## src/rtl/bht_pkg.sv

```systemverilog
// Shared types and default sizes for the BHT lookup/update controller.
package bht_pkg;

   localparam int unsigned BHT_INDEX_WIDTH = 6;
   localparam int unsigned BHT_QUEUE_DEPTH = 4;

   typedef struct packed {
      logic [BHT_INDEX_WIDTH-1:0] index;
      logic                       taken;
   } bht_upd_t;

   typedef enum logic {
      NORMAL = 1'b0,
      DRAIN  = 1'b1
   } bht_ctrl_state_e;

endpackage

```

## src/rtl/bht_ctrl_if.sv

```systemverilog
// Resolved-branch update channel: valid/ready handshake carrying a bht_upd_t.
interface bht_ctrl_if;
   import bht_pkg::*;

   logic     valid;
   logic     ready;
   bht_upd_t data;

   modport master (output valid, output data, input ready);
   modport slave  (input valid, input data, output ready);

endinterface

```

## src/rtl/bht_upd_fifo.sv

```systemverilog
// In-order queue of resolved branch updates; pushes via the update channel, pops on drain grant.
module bht_upd_fifo
   import bht_pkg::*;
#(
   parameter int unsigned DEPTH = BHT_QUEUE_DEPTH,
   parameter int unsigned PTR_W = $clog2(DEPTH)
) (
   input  logic             i_clk,
   input  logic             i_arst,
   bht_ctrl_if.slave        upd_if,
   input  logic             pop_i,
   output bht_upd_t         head_o,
   output logic             full_o,
   output logic             empty_o,
   output logic [PTR_W:0]   count_o
);

   logic [PTR_W-1:0] wr_ptr_q, wr_ptr_d;
   logic [PTR_W-1:0] rd_ptr_q, rd_ptr_d;
   logic [PTR_W:0]   count_q, count_d;
   bht_upd_t         mem_q [DEPTH];
   logic             push_c;
   logic             pop_c;

   assign full_o       = (count_q == (PTR_W+1)'(DEPTH));
   assign empty_o      = (count_q == '0);
   assign count_o      = count_q;
   assign upd_if.ready = ~full_o;
   assign head_o       = mem_q[rd_ptr_q];
   assign push_c       = upd_if.valid & ~full_o;
   assign pop_c        = pop_i & ~empty_o;

   // Pointers wrap naturally since DEPTH is a power of two.
   always_comb begin
      wr_ptr_d = wr_ptr_q + PTR_W'(push_c);
      rd_ptr_d = rd_ptr_q + PTR_W'(pop_c);
      count_d  = count_q;
      case ({push_c, pop_c})
         2'b10:   count_d = count_q + (PTR_W+1)'(1);
         2'b01:   count_d = count_q - (PTR_W+1)'(1);
         default: count_d = count_q;
      endcase
   end

   always_ff @(posedge i_clk or posedge i_arst) begin
      if (i_arst) begin
         wr_ptr_q <= '0;
         rd_ptr_q <= '0;
         count_q  <= '0;
      end else begin
         wr_ptr_q <= wr_ptr_d;
         rd_ptr_q <= rd_ptr_d;
         count_q  <= count_d;
      end
   end

   // Payload storage needs no reset: entries are only read while counted valid.
   always_ff @(posedge i_clk) begin
      if (push_c) mem_q[wr_ptr_q] <= upd_if.data;
   end

endmodule

```

## src/rtl/bht_ctrl.sv

```systemverilog
// Arbitrates the single BHT index port between fetch lookups and queued execute updates.
// Optional statistics counters enabled by defining BHT_CTRL_STATS_EN.
module bht_ctrl
   import bht_pkg::*;
#(
   parameter int unsigned INDEX_WIDTH  = BHT_INDEX_WIDTH,
   parameter int unsigned QUEUE_DEPTH  = BHT_QUEUE_DEPTH,
   parameter int unsigned PTR_W        = 2,
   parameter int unsigned STARVE_LIMIT = 8
`ifdef BHT_CTRL_STATS_EN
   ,
   parameter int unsigned STAT_W       = 32
`endif
) (
   input  logic                   i_clk,
   input  logic                   i_arst,
   input  logic                   i_lookup_req,
   input  logic [INDEX_WIDTH-1:0] i_lookup_index,
   output logic                   o_lookup_valid,
   output logic                   o_lookup_taken,
   output logic                   o_lookup_stall,
   input  logic                   i_upd_valid,
   input  logic [INDEX_WIDTH-1:0] i_upd_index,
   input  logic                   i_upd_taken,
   output logic                   o_upd_ready,
   output logic                   o_bht_update,
   output logic                   o_bht_branch_taken,
   output logic [INDEX_WIDTH-1:0] o_bht_set_index,
   input  logic                   i_bht_pred_taken,
   output logic                   o_queue_empty,
   output logic                   o_queue_full
`ifdef BHT_CTRL_STATS_EN
   ,
   output logic [STAT_W-1:0]      o_stat_lookups,
   output logic [STAT_W-1:0]      o_stat_updates,
   output logic [STAT_W-1:0]      o_stat_stalls
`endif
);

   localparam int unsigned STARVE_W = $clog2(STARVE_LIMIT + 1);

   bht_ctrl_state_e      state_q, state_d;
   logic [STARVE_W-1:0]  starve_q, starve_d;
   logic [PTR_W:0]       q_count;
   logic                 q_full;
   logic                 q_empty;
   bht_upd_t             q_head;
   logic                 push_c;
   logic                 pop_c;
   logic                 starve_hit;

   bht_ctrl_if upd_bus ();

   assign upd_bus.valid = i_upd_valid;
   assign upd_bus.data  = '{index: BHT_INDEX_WIDTH'(i_upd_index), taken: i_upd_taken};
   assign o_upd_ready   = upd_bus.ready;
   assign push_c        = i_upd_valid & upd_bus.ready;
   assign o_queue_empty = q_empty;
   assign o_queue_full  = q_full;
   assign starve_hit    = (starve_q == STARVE_W'(STARVE_LIMIT));

   bht_upd_fifo #(
      .DEPTH (QUEUE_DEPTH),
      .PTR_W (PTR_W)
   ) u_fifo (
      .i_clk   (i_clk),
      .i_arst  (i_arst),
      .upd_if  (upd_bus.slave),
      .pop_i   (pop_c),
      .head_o  (q_head),
      .full_o  (q_full),
      .empty_o (q_empty),
      .count_o (q_count)
   );

   // Port arbitration and next state; the index port defaults to fetch when idle.
   always_comb begin
      state_d            = state_q;
      o_lookup_valid     = 1'b0;
      o_lookup_taken     = 1'b0;
      o_lookup_stall     = 1'b0;
      o_bht_update       = 1'b0;
      o_bht_branch_taken = 1'b0;
      o_bht_set_index    = i_lookup_index;
      pop_c              = 1'b0;
      case (state_q)
         NORMAL: begin
            if (i_lookup_req) begin
               o_lookup_valid = 1'b1;
               o_lookup_taken = i_bht_pred_taken;
            end else if (!q_empty) begin
               pop_c = 1'b1;
            end
            if (q_full || starve_hit) state_d = DRAIN;
         end
         DRAIN: begin
            o_lookup_stall = i_lookup_req;
            pop_c          = ~q_empty;
            if (q_empty || (q_count == (PTR_W+1)'(1) && !push_c)) state_d = NORMAL;
         end
         default: state_d = NORMAL;
      endcase
      if (pop_c) begin
         o_bht_update       = 1'b1;
         o_bht_branch_taken = q_head.taken;
         o_bht_set_index    = INDEX_WIDTH'(q_head.index);
      end
   end

   // Waiting-cycle counter for a non-empty queue that fetch keeps starving.
   always_comb begin
      starve_d = starve_q;
      if (q_empty || pop_c)  starve_d = '0;
      else if (!starve_hit)  starve_d = starve_q + STARVE_W'(1);
   end

   always_ff @(posedge i_clk or posedge i_arst) begin
      if (i_arst) begin
         state_q  <= NORMAL;
         starve_q <= '0;
      end else begin
         state_q  <= state_d;
         starve_q <= starve_d;
      end
   end

`ifdef BHT_CTRL_STATS_EN
   logic [STAT_W-1:0] stat_lookups_q, stat_updates_q, stat_stalls_q;

   assign o_stat_lookups = stat_lookups_q;
   assign o_stat_updates = stat_updates_q;
   assign o_stat_stalls  = stat_stalls_q;

   always_ff @(posedge i_clk or posedge i_arst) begin
      if (i_arst) begin
         stat_lookups_q <= '0;
         stat_updates_q <= '0;
         stat_stalls_q  <= '0;
      end else begin
         stat_lookups_q <= stat_lookups_q + STAT_W'(o_lookup_valid);
         stat_updates_q <= stat_updates_q + STAT_W'(o_bht_update);
         stat_stalls_q  <= stat_stalls_q + STAT_W'(o_lookup_stall);
      end
   end
`endif

endmodule
```

## config.mk

```make
export PLATFORM = ihp-sg13g2
export DESIGN_NAME = bht_ctrl
export DESIGN_NICKNAME = d
export VERILOG_FILES = /design/src/rtl/bht_pkg.sv /design/src/rtl/bht_ctrl_if.sv /design/src/rtl/bht_upd_fifo.sv /design/src/rtl/bht_ctrl.sv
export SDC_FILE = /design/constraint.sdc
export NUM_CORES = 1
export LEC_CHECK = 0
export ABC_CLOCK_PERIOD_IN_PS = 2900
export BUFFER_PORTS_ARGS = -buffer_cell sg13g2_buf_4
export CAP_MARGIN = 20
export CORE_ASPECT_RATIO = 0.75
export CORE_MARGIN = 20
export CORE_UTILIZATION = 30
export CTS_CLUSTER_SIZE = 6
export DETAILED_ROUTE_END_ITERATION = 12
export PLACE_DENSITY = 0.49
export SYNTH_ARGS = -nofsm -noshare
export SYNTH_HDL_FRONTEND = slang
export SYNTH_SLANG_ARGS = --single-unit
```

## constraint.sdc

```tcl
create_clock -name i_clk -period 2.9 [get_ports i_clk]
set_input_delay 0.87 -clock i_clk [delete_from_list [all_inputs] [get_ports i_clk]]
set_output_delay 0.87 -clock i_clk [all_outputs]
set_load 0.03 [all_outputs]
```

### Word-level counts from Yosys, hierarchy flattened

Memory sizes are Yosys's and may differ from the RTL's.
Cells that the tools add are included.

| storage, ports and cells | value |
|---|---|
| register bits | 12 |
| memory bits (writable) | 28 |
| input bits | 18 |
| output and inout bits | 14 |
| word-level logic and storage cells | 48 |
| memories | 1 |

Memory list:

| name | words | width | rd ports | clocked after Yosys merged registers in | write ports | RTL line | source |
|---|---|---|---|---|---|---|---|
| u_fifo.mem_q | 4 | 7 | 1 | 0 | 1 | bht_upd_fifo.sv:21 | `bht_upd_t mem_q [DEPTH];` |

| cells by class | value |
|---|---|
| add/subtract/negate cells | 5 |
| equal/unequal tests | 6 |
| muxes and demuxes | 19 |
| bitwise operators | 5 |
| reductions and logical operators | 7 |

Operator list:

| cell | number |
|---|---|
| $mux W1 | 13 |
| $mux W4 | 2 |
| $mux W6 | 1 |
| $pmux W3 S2 | 1 |
| $add A2 B1 Y2 | 2 |
| $add A4 B1 Y4 const B | 1 |
| $eq A4 B4 Y1 const B | 1 |
| $pmux W1 S2 | 2 |
| $add A3 B1 Y3 const B | 1 |
| $eq A3 B1 Y1 const B | 1 |
| $eq A3 B3 Y1 const B | 1 |
| $logic_not A3 Y1 | 1 |
| $logic_or A1 B1 Y1 | 3 |
| $not A1 Y1 | 3 |
| $sub A3 B1 Y3 const B | 1 |
| $and A1 B1 Y1 | 2 |
| $eq A2 B1 Y1 const B | 1 |
| $eq A2 B2 Y1 const B | 1 |
| $ne A2 B1 Y1 const B | 1 |
| $reduce_bool A2 Y1 | 1 |
| $logic_and A1 B1 Y1 | 1 |
| $logic_not A1 Y1 | 1 |

### Logic depth before layout (Yosys ltp)

Gate-level depths: netlist (run 1).

| depth | value |
|---|---|
| depth after elaboration | 8 |
| gate-level depth with buffers | 6 |
| depth with buffers taken out | 4 |

### Cells and area by module

Synthesis (run 1) repeated with hierarchy kept, for this count alone.

| second synthesis, totals | value |
|---|---|
| cell total of the unflattened synthesis | 152 |
| area, all modules | 3592.5 um^2 |

Modules (own cells, without submodules):

| module | instances | cells each | area each (um^2) | seq. area each (um^2) |
|---|---|---|---|---|
| bht_upd_fifo | 1 | 118 | 3017.3 | 1714.6 |
| bht_ctrl | 1 | 34 | 575.2 | 244.9 |

### Least setup slack after synthesis (run 1)

No wires, ideal clock.

| timing | value |
|---|---|
| path kind | in2out |
| start | input i_lookup_req |
| end | output o_bht_set_index[0] |
| arrival time | 1536 ps |
| data required time | 2030 ps |
| setup slack | 494 ps |
| stages on the path | 4 |
| path buffers | 1 |
| cells stage by stage | nor2b_2 -> nor2_1 -> buf_4 -> mux2_1 |

| between the ends | value |
|---|---|
| longest elaborated chain between the ends | 3 |

Ends and longest elaborated chain:

| item | RTL line | source |
|---|---|---|
| start: declaration | bht_ctrl.sv:17 | `input logic i_lookup_req,` |
| $mux W1 | bht_ctrl.sv:88 | `if (i_lookup_req) begin` |
| $pmux W1 S2 | bht_ctrl.sv:86 | `case (state_q)` |
| $mux W6 | bht_ctrl.sv:103 | `if (pop_c) begin` |
| end: declaration | bht_ctrl.sv:28 | `output logic [INDEX_WIDTH-1:0] o_bht_set_index,` |

Every way passes these cells.

### Worst setup path in the final report (run 1)

| timing | value |
|---|---|
| start | input i_lookup_req |
| end | output o_bht_set_index[4] |

The elaborated chain is that of the path after synthesis.

==> results.sh, run 1 <==
export IMPL_status="finished, final reports clean"
export IMPL_reg2reg_slack_ps=1610
export IMPL_antenna_found_initial=0
export IMPL_vias_per_cell=5.53
export IMPL_setup_slack_ps=330
export IMPL_pwr_share_clk_pct=10.5
export IMPL_initial_utilization_pct=31.3
export IMPL_dp_slack_ps=298
export IMPL_clk_latency_ps=220
export IMPL_cpMostUsedCell="buf_4"
export IMPL_min_from="u_fifo.mem_q[0][3]$_DFFE_PP_"
export IMPL_overflow=0
export IMPL_die_area_um2=22300
export IMPL_seqPwrFrac_pct=55.3
export IMPL_post_drt_wl_per_cell_um=27.0
export IMPL_cp_required_ps=2030
export IMPL_cp_slowest_cell="buf_1"
export IMPL_setup_violations=0
export IMPL_worstReg2RegEnd="u_fifo.mem_q[0][5]$_DFFE_PP_"
export IMPL_tns_ps=0
export IMPL_drc=0
export IMPL_clk_pin_slew_worst_paths_ps=40
export IMPL_synth_top_area_share_pct=55.0
export IMPL_power_internal_mw=1.68
export IMPL_vdd_drop_max_mv=4.58
export IMPL_seq_area_frac_synth_pct=55.0
export IMPL_syn2layout_area_growth_pct=19.4
export IMPL_slew_headroom_pct=78.2
export IMPL_ant_nets=0
export IMPL_metal4WireLength_um=0
export IMPL_metal3_wirelength_um=2580
export IMPL_portBuffers=31
export IMPL_drv_fanout=0
export IMPL_ys_seq_elements=40
export IMPL_synth_warnings=1
export IMPL_hold_path_end="u_fifo.mem_q[0][3]$_DFFE_PP_"
export IMPL_end_kind="primary output"
export IMPL_period_minus_slack_ps=2570
export IMPL_cts_buffers=9
export IMPL_grt_use_total_pct=3.72
export IMPL_rsz0062_at_grt="false"
export IMPL_htree_levels=3
export IMPL_final_nets=232
export IMPL_seqCellArea_um2=1960
export IMPL_first_iter_violations=62
export IMPL_cellLeakagePower_nw=471
export IMPL_slew_viol_final=0
export IMPL_critPathMaxFanout=8
export IMPL_cts_setup_buffers=0
export IMPL_rows=24
export IMPL_drv_cap=0
export IMPL_reg2reg_depth=4
export IMPL_hold_buffers=0
export IMPL_vias=1173
export IMPL_slowest_delay_ps=210
export IMPL_p_sw_uw=556
export IMPL_synth_cells=145
export IMPL_crit_family="buffers and inverters"
export IMPL_synth_distinct_cells=30
export IMPL_post_synth_top_area_cell="dfrbpq_1"
export IMPL_final_period_utilization_pct=88.6
export IMPL_power_density_nw_per_um2=526
export IMPL_metal2Wirelength_um=3150
export IMPL_cp_buffers_inverters=3
export IMPL_hold_viol_final=0
export IMPL_cts_tree="built"
export IMPL_fin_skew_ps=4.20
export IMPL_core_area_um2=11400
export IMPL_worstHoldPathCells=1
export IMPL_clock_fmax_ghz=0.389
export IMPL_grt_start_max_net_pins=9
export IMPL_cp_arrival_ps=1700
export IMPL_n_tap_cell=0
export IMPL_tightestPinTransition_ps=546
export IMPL_place_gp_congestion=0.497
export IMPL_die_w_um=166
export IMPL_grt_pass1_wl_um=8720
export IMPL_wl_um=5730
export IMPL_reg2reg_from="u_fifo.count_o[1]$_DFFE_PP0P_"
export IMPL_layout_common_cells="buf_4, dfrbpq_1, mux2_1"
export IMPL_comb_power_share_pct=34.3
export IMPL_dp_hpwl_um=4450
export IMPL_drt_pass1_iter_count=4
export IMPL_drive_gt1_share_pct=23.1
export IMPL_grt_pass1_vias=1294
export IMPL_crit_type="in -> out"
export IMPL_path_cells="buf_4 -> nor2b_2 -> nor2_1 -> buf_1 -> mux2_1 -> buf_4"
export IMPL_syn_area_um2=3560
export IMPL_cts_resized=0
export IMPL_swShare_pct=24.9
export IMPL_synth_area_top_cells="dfrbpq_1, mux2_1, mux4_1, xnor2_1, buf_8"
export IMPL_cts_root_buf="buf_4"
export IMPL_die_y_um=134
export IMPL_diodes=0
export IMPL_clockBufferDepth=2
export IMPL_n_fill_cell=693
export IMPL_ios=32
export IMPL_clock_sinks=40
export IMPL_hold_class="reg -> reg"
export IMPL_crit_path_start_kind="primary input"
export IMPL_multi_input_area_um2=1440
export IMPL_post_synth_cell_area_avg_um2=24.6
-- cell families (layout without fill, tap and decap cells) --
logic type             Yosys count  in the layout  share of synthesized area (%)
AO/OA/AOI/OAI                    8              8                           2.19
XOR/XNOR                         8              8                           3.26
buffers and inverters           11             51                           4.48
flip-flops                      40             40                           55.0
multiplexers                    43             43                           25.9
other                            1             28                          0.204
AND/OR/NAND/NOR                 34             34                           8.97
-- cells in the mapped netlist, drive strengths merged --
cell type,number
nor3,4
mux4,7
mux2,36
nand2b,1
and4,1
nor4,1
xor2,3
xnor2,5
o21ai,3
a21oi,5
dfrbpq,40
nor2,6
inv,4
nor2b,6
buf,7
nand3,2
and2,4
tiehi,1
nand4,1
nand2,8
-- sequential cells by signal, indices dropped and copies added, names as in the netlist --
register / flops
u_fifo.rd_ptr_q: 2
u_fifo.wr_ptr_q: 2
starve_q: 4
u_fifo.mem_q: 28
u_fifo.count_o: 3
state_q: 1
-- power groups by stage --
| stage | clock network (mW) | registers (mW) | logic [mW] |
|---|---|---|---|
| 2_1_floorplan | 0 | 1.19 | 0.647 |
| 3_3_place_gp | 0 | 1.24 | 0.778 |
| 3_5_place_dp | 0 | 1.25 | 0.781 |
| 4_1_cts | 0.240 | 1.24 | 0.786 |
| 5_1_grt | 0.257 | 1.26 | 0.830 |
| 6_report | 0.234 | 1.24 | 0.767 |
-- final cells by class --
cell class	count	area share (%)
tie cells	28	4.78
flip-flops and latches	40	46.1
clock buffers	9	3.07
repair buffers	38	11.8
inverters	4	0.512
multi-input cells	93	33.8
-- worst max-delay path by stage --
stage	from	endpoint	slack [ps]	cells after the start
after detailed placement	i_lookup_req	o_bht_set_index[4]	300	6
after floorplan	i_lookup_req	o_bht_set_index[0]	490	4
after global placement	i_lookup_req	o_bht_set_index[4]	350	6
after CTS	i_lookup_req	o_bht_set_index[4]	300	6
final	i_lookup_req	o_bht_set_index[4]	330	6
after global routing	i_lookup_req	o_bht_set_index[4]	240	6
-- through the flow --
step / power [mW] / hold slack, ps / std cells / instance area (um2) / util, %
floorplan: 1.83 / 281 / 172 / 3760 / -
finish: 2.24 / 318 / 212 / 4250 / 37.4
global route: 2.35 / 328 / 212 / 4250 / 37.4
CTS: 2.27 / 322 / 212 / 4250 / 37.4
global placement: 2.02 / 295 / 203 / 4120 / 36.3
detailed placement: 2.03 / 311 / 203 / 4120 / 36.3
-- per-layer routing --
layer	global-route usage (%)	share of wire, %
Metal3	6.11	45
Metal5	0	0
Metal2	9.20	55
Metal4	0	0
(Power assumes the default switching activity.)
==> run 2, diff against run 1 <==
- ABC_CLOCK_PERIOD_IN_PS: 2900 -> 3200
- PLACE_DENSITY: 0.49 -> not set
- clock period: 2.9 -> 3.2 ns (I/O delays scaled with it)
==> run 2 against run 1 <==
Net effect: clock power shrank 11%; global-route usage is essentially flat; clock-buffer cell count is the same; non-clock buffer count shrank 2; wire length shrank 1.1%; cell area shrank 0.30%; critical path type unchanged; highest routed layer is now Metal4.
==> results.sh, run 2 (synthesized netlist as in run 1, its figures left out) <==
export IMPL_status="finished, final reports clean"
export IMPL_hold_buffers=0
export IMPL_p_sw_uw=507
export IMPL_drive_gt1_share_pct=23.8
export IMPL_power_density_nw_per_um2=479
export IMPL_largest_register="u_fifo.mem_q"
export IMPL_reg2reg_depth=4
export IMPL_comb_power_share_pct=34.4
export IMPL_drv_fanout=0
export IMPL_grt_start_max_net_pins=9
export IMPL_instances_no_fill=210
export IMPL_die_area_um2=22300
export IMPL_post_drt_wl_per_cell_um=27.0
export IMPL_crit_path_start_kind="primary input"
export IMPL_power_internal_mw=1.52
export IMPL_tns_ps=0
export IMPL_startpoint="i_lookup_req"
export IMPL_layout_common_cells="buf_4, dfrbpq_1, mux2_1"
export IMPL_drc=0
export IMPL_place_gp_congestion=0.498
export IMPL_cts_root_buf="buf_4"
export IMPL_swShare_pct=25.0
export IMPL_clockBufferDepth=2
export IMPL_reg2reg_slack_ps=1750
export IMPL_antenna_found_initial=0
export IMPL_vdd_drop_max_mv=3.82
export IMPL_crit_path_end="o_bht_set_index[3]"
export IMPL_overflow=0
export IMPL_hold_class="reg -> reg"
export IMPL_ios=32
export IMPL_clk_pin_slew_worst_paths_ps=40
export IMPL_core_area_um2=11400
export IMPL_grt_use_total_pct=3.70
export IMPL_critPathMaxFanout=8
export IMPL_setup_violations=0
export IMPL_final_period_utilization_pct=89.1
export IMPL_syn2layout_area_growth_pct=19.0
export IMPL_portBuffers=31
export IMPL_wl_um=5670
export IMPL_clk_latency_ps=220
export IMPL_seqPwrFrac_pct=55.3
export IMPL_die_y_um=134
export IMPL_end_kind="primary output"
export IMPL_initial_utilization_pct=31.3
export IMPL_cellLeakagePower_nw=470
export IMPL_ant_nets=0
export IMPL_cts_resized=0
export IMPL_rsz0062_at_grt="false"
export IMPL_period_minus_slack_ps=2850
export IMPL_cp_required_ps=2240
export IMPL_crit_type="in -> out"
export IMPL_n_tap_cell=0
export IMPL_dp_hpwl_um=4240
export IMPL_htree_levels=3
export IMPL_vias=1173
export IMPL_cts_tree="built"
export IMPL_grt_pass1_vias=1334
export IMPL_fin_skew_ps=3.48
export IMPL_grt_pass1_wl_um=8880
export IMPL_pwr_share_clk_pct=10.3
export IMPL_drv_cap=0
export IMPL_cp_arrival_ps=1890
export IMPL_first_iter_violations=58
export IMPL_die_w_um=166
export IMPL_clock_sinks=40
export IMPL_hold_viol_final=0
export IMPL_largest_reg_flops=28
export IMPL_place_inst=201
export IMPL_worstReg2RegEnd="u_fifo.mem_q[2][3]$_DFFE_PP_"
export IMPL_drt_pass1_iter_count=4
export IMPL_slew_viol_final=0
export IMPL_slew_headroom_pct=71.6
export IMPL_cts_buffers=9
export IMPL_reg2reg_from="u_fifo.count_o[1]$_DFFE_PP0P_"
export IMPL_rows=24
export IMPL_vias_per_cell=5.59
export IMPL_final_nets=230
export IMPL_tightestPinTransition_ps=711
export IMPL_diodes=0
export IMPL_cts_setup_buffers=0
export IMPL_clock_fmax_ghz=0.351
-- run 2: cell types whose count changed in the layout (fill, tap and decap cells not counted), sizes merged --
| cell | delta |
|---|---|
| buf | -2 |
-- run 2: power by group through the flow --
stage | Clock (mW) | Combinational [mW] | Sequential (mW)
2_1_floorplan | 0 | 0.586 | 1.08
3_3_place_gp | 0 | 0.702 | 1.13
3_5_place_dp | 0 | 0.707 | 1.13
4_1_cts | 0.218 | 0.711 | 1.13
5_1_grt | 0.235 | 0.751 | 1.14
6_report | 0.209 | 0.699 | 1.12
-- run 2: area by class of cell --
| class | count | area [um2] |
|---|---|---|
| Clock buffer | 9 | 131 |
| Fill cell | 706 | 7130 |
| Inverter | 4 | 21.8 |
| Multi-Input combinational cell | 93 | 1440 |
| Sequential cell | 40 | 1960 |
| Tie cell | 28 | 203 |
| Timing Repair Buffer | 36 | 488 |
-- run 2: worst max-delay path, cell delays in order --
cell and delay, ps:
buf_4 60, nor2b_2 110, nor2_1 240, buf_2 230, mux2_1 190, buf_4 90
-- run 2: how the worst min path moves through the flow --
stage	slack (ps)	to	cells after the start	from
finish	310	u_fifo.wr_ptr_q[0]$_DFF_PP0_	1	u_fifo.wr_ptr_q[0]$_DFF_PP0_
global route	320	u_fifo.wr_ptr_q[0]$_DFF_PP0_	1	u_fifo.wr_ptr_q[0]$_DFF_PP0_
CTS	320	u_fifo.wr_ptr_q[0]$_DFF_PP0_	1	u_fifo.wr_ptr_q[0]$_DFF_PP0_
detailed placement	300	u_fifo.wr_ptr_q[0]$_DFF_PP0_	1	u_fifo.wr_ptr_q[0]$_DFF_PP0_
global placement	290	u_fifo.wr_ptr_q[0]$_DFF_PP0_	1	u_fifo.wr_ptr_q[0]$_DFF_PP0_
floorplan	280	u_fifo.wr_ptr_q[0]$_DFF_PP0_	1	u_fifo.wr_ptr_q[0]$_DFF_PP0_
-- run 2: through the flow --
step           worst slack (ps)  power (mW)  hold slack [ps]  instance area, um2  util [%]
2_1_floorplan               614        1.66              281                3760         -
3_3_place_gp                368        1.83              294                4110      36.1
3_5_place_dp                352        1.84              304                4110      36.1
4_1_cts                     342        2.05              316                4240      37.3
5_1_grt                     271        2.13              322                4240      37.3
6_report                    350        2.03              312                4240      37.3
-- run 2: routing by layer --
layer   up-vias  GRT usage (%)  wire length [um]
Metal3        2           6.19              2560
Metal2      515           8.99              3110
Metal5        -              0                 0
Metal1      656              -                 -
Metal4        0              0                 3
==> run 3, diff against run 2 <==
- BUFFER_PORTS_ARGS: -buffer_cell sg13g2_buf_4 -> not set
- DONT_BUFFER_PORTS: not set -> 1
- GPL_TIMING_DRIVEN: not set -> 0
==> run 3 against run 2 <==
Net effect: sequential power is essentially flat; sequential cell count is the same; critical endpoint is now o_bht_set_index[2]; wire length shrank 5.4%; total power shrank 2.9%; critical path type unchanged.
==> results.sh, run 3 (synthesized netlist as in run 1, its figures left out) <==
export IMPL_rsz0062_at_grt="false"
export IMPL_wl_um=5360
export IMPL_cp_required_ps=2240
export IMPL_grt_pass1_vias=1221
export IMPL_cp_arrival_ps=2010
export IMPL_clock_fmax_ghz=0.336
export IMPL_diodes=0
export IMPL_setup_violations=0
export IMPL_htree_levels=3
export IMPL_worstReg2RegEnd="u_fifo.rd_ptr_q[0]$_DFF_PP0_"
export IMPL_reg2reg_depth=7
export IMPL_final_nets=206
export IMPL_cellLeakagePower_nw=486
export IMPL_crit_type="in -> out"
export IMPL_vias=1076
export IMPL_power_density_nw_per_um2=502
export IMPL_clockBufferDepth=2
export IMPL_die_area_um2=22300
export IMPL_place_gp_congestion=0.500
export IMPL_cts_tree="built"
export IMPL_reg2reg_slack_ps=1670
export IMPL_worstHoldPathCells=1
export IMPL_final_common_cell="dfrbpq_1"
export IMPL_tightestPinTransition_ps=395
export IMPL_portBuffers=0
export IMPL_cts_setup_buffers=0
export IMPL_dp_hpwl_um=4060
export IMPL_largest_reg_flops=28
export IMPL_hold_path_end="u_fifo.wr_ptr_q[0]$_DFF_PP0_"
export IMPL_hold_buffers=0
export IMPL_overflow=0
export IMPL_die_y_um=134
export IMPL_hold_viol_final=0
export IMPL_slew_headroom_pct=84.2
export IMPL_drt_pass1_iter_count=4
export IMPL_drv_fanout=0
export IMPL_cts_buffers=9
export IMPL_drc=0
export IMPL_post_drt_wl_per_cell_um=28.8
export IMPL_vdd_drop_max_mv=6.83
export IMPL_die_w_um=166
export IMPL_largest_register="u_fifo.mem_q"
export IMPL_vias_per_cell=5.78
export IMPL_path_cells="nor2b_2 -> nor2_1 -> buf_4 -> buf_1 -> mux2_1"
export IMPL_ant_nets=0
export IMPL_ios=32
export IMPL_n_fill_cell=714
export IMPL_end_kind="primary output"
export IMPL_rows=24
export IMPL_clk_pin_slew_worst_paths_ps=40
export IMPL_fin_hold_ws_ps=309
export IMPL_min_from="u_fifo.wr_ptr_q[0]$_DFF_PP0_"
export IMPL_drv_cap=0
export IMPL_clk_latency_ps=220
export IMPL_initial_utilization_pct=31.3
export IMPL_slew_viol_final=0
export IMPL_grt_start_max_net_pins=10
export IMPL_grt_use_total_pct=3.50
export IMPL_core_area_um2=11400
export IMPL_tns_ps=0
export IMPL_drive_gt1_share_pct=12.9
export IMPL_critPathMaxFanout=8
export IMPL_fin_util_pct=34.5
export IMPL_fin_skew_ps=3.17
export IMPL_slowest_delay_ps=290
export IMPL_first_iter_violations=60
export IMPL_layout_common_cells="dfrbpq_1, mux2_1, tiehi"
export IMPL_cts_resized=0
export IMPL_n_tap_cell=0
export IMPL_antenna_found_initial=0
export IMPL_period_minus_slack_ps=2970
export IMPL_syn2layout_area_growth_pct=10.2
export IMPL_crit_path_start_kind="primary input"
export IMPL_final_period_utilization_pct=92.9
export IMPL_status="finished, final reports clean"
export IMPL_clock_sinks=40
export IMPL_grt_pass1_wl_um=8280
export IMPL_hold_class="reg -> reg"
export IMPL_cts_root_buf="buf_4"
export IMPL_cp_slowest_cell="mux2_1"
export IMPL_reg2reg_from="u_fifo.count_o[0]$_DFFE_PP0P_"
-- run 3: stage by stage --
step                      setup slack (ps)  std cells  power, mW  instance area [um2]
after floorplan                        614        172       1.66                 3760
after global routing                  97.7        186       2.07                 3920
after CTS                              159        186       2.00                 3920
after detailed placement               162        177       1.79                 3790
final                                  226        186       1.97                 3920
after global placement                 462        172       1.76                 3760
-- run 3: cell type report --
cell class	instances	area, um2	share of cell area [%]
timing repair buffer	5	36.3	0.925
clock buffer	9	131	3.33
inverter	4	21.8	0.555
sequential	40	1960	49.9
buffer	7	138	3.51
multi-input combinational	93	1440	36.6
tie	28	203	5.18
-- run 3: where the power goes --
| part | total (mW) | internal (mW) | switching (mW) |
|---|---|---|---|
| Clock | 0.208 | 0.103 | 0.105 |
| Combinational | 0.668 | 0.379 | 0.289 |
| Sequential | 1.10 | 1.00 | 0.0951 |
-- run 3: critical path, delay by kind of cell --
family	cells	cell delay, ps
AND/OR/NAND/NOR	2	370
buffers and inverters	2	380
multiplexers	1	290
-- run 3: metal layers --
layer | up-vias | global-route usage, % | wire (um) | part of all wire (%)
Metal5 | - | 0 | 0 | 0
Metal4 | 0 | 0 | 5 | 0.093
Metal3 | 2 | 6.23 | 2580 | 48
Metal2 | 469 | 7.96 | 2780 | 52
Metal1 | 605 | - | - | -
-- run 3: worst max path at each step --
stage                 startpoint            endpoint  slack (ps)  depth (start not counted)
floorplan           i_lookup_req  o_bht_set_index[0]         610                          4
global placement    i_lookup_req  o_bht_set_index[3]         460                          4
detailed placement  i_lookup_req  o_bht_set_index[3]         160                          5
CTS                 i_lookup_req  o_bht_set_index[3]         160                          5
global route        i_lookup_req  o_bht_set_index[5]         100                          5
finish              i_lookup_req  o_bht_set_index[2]         230                          5
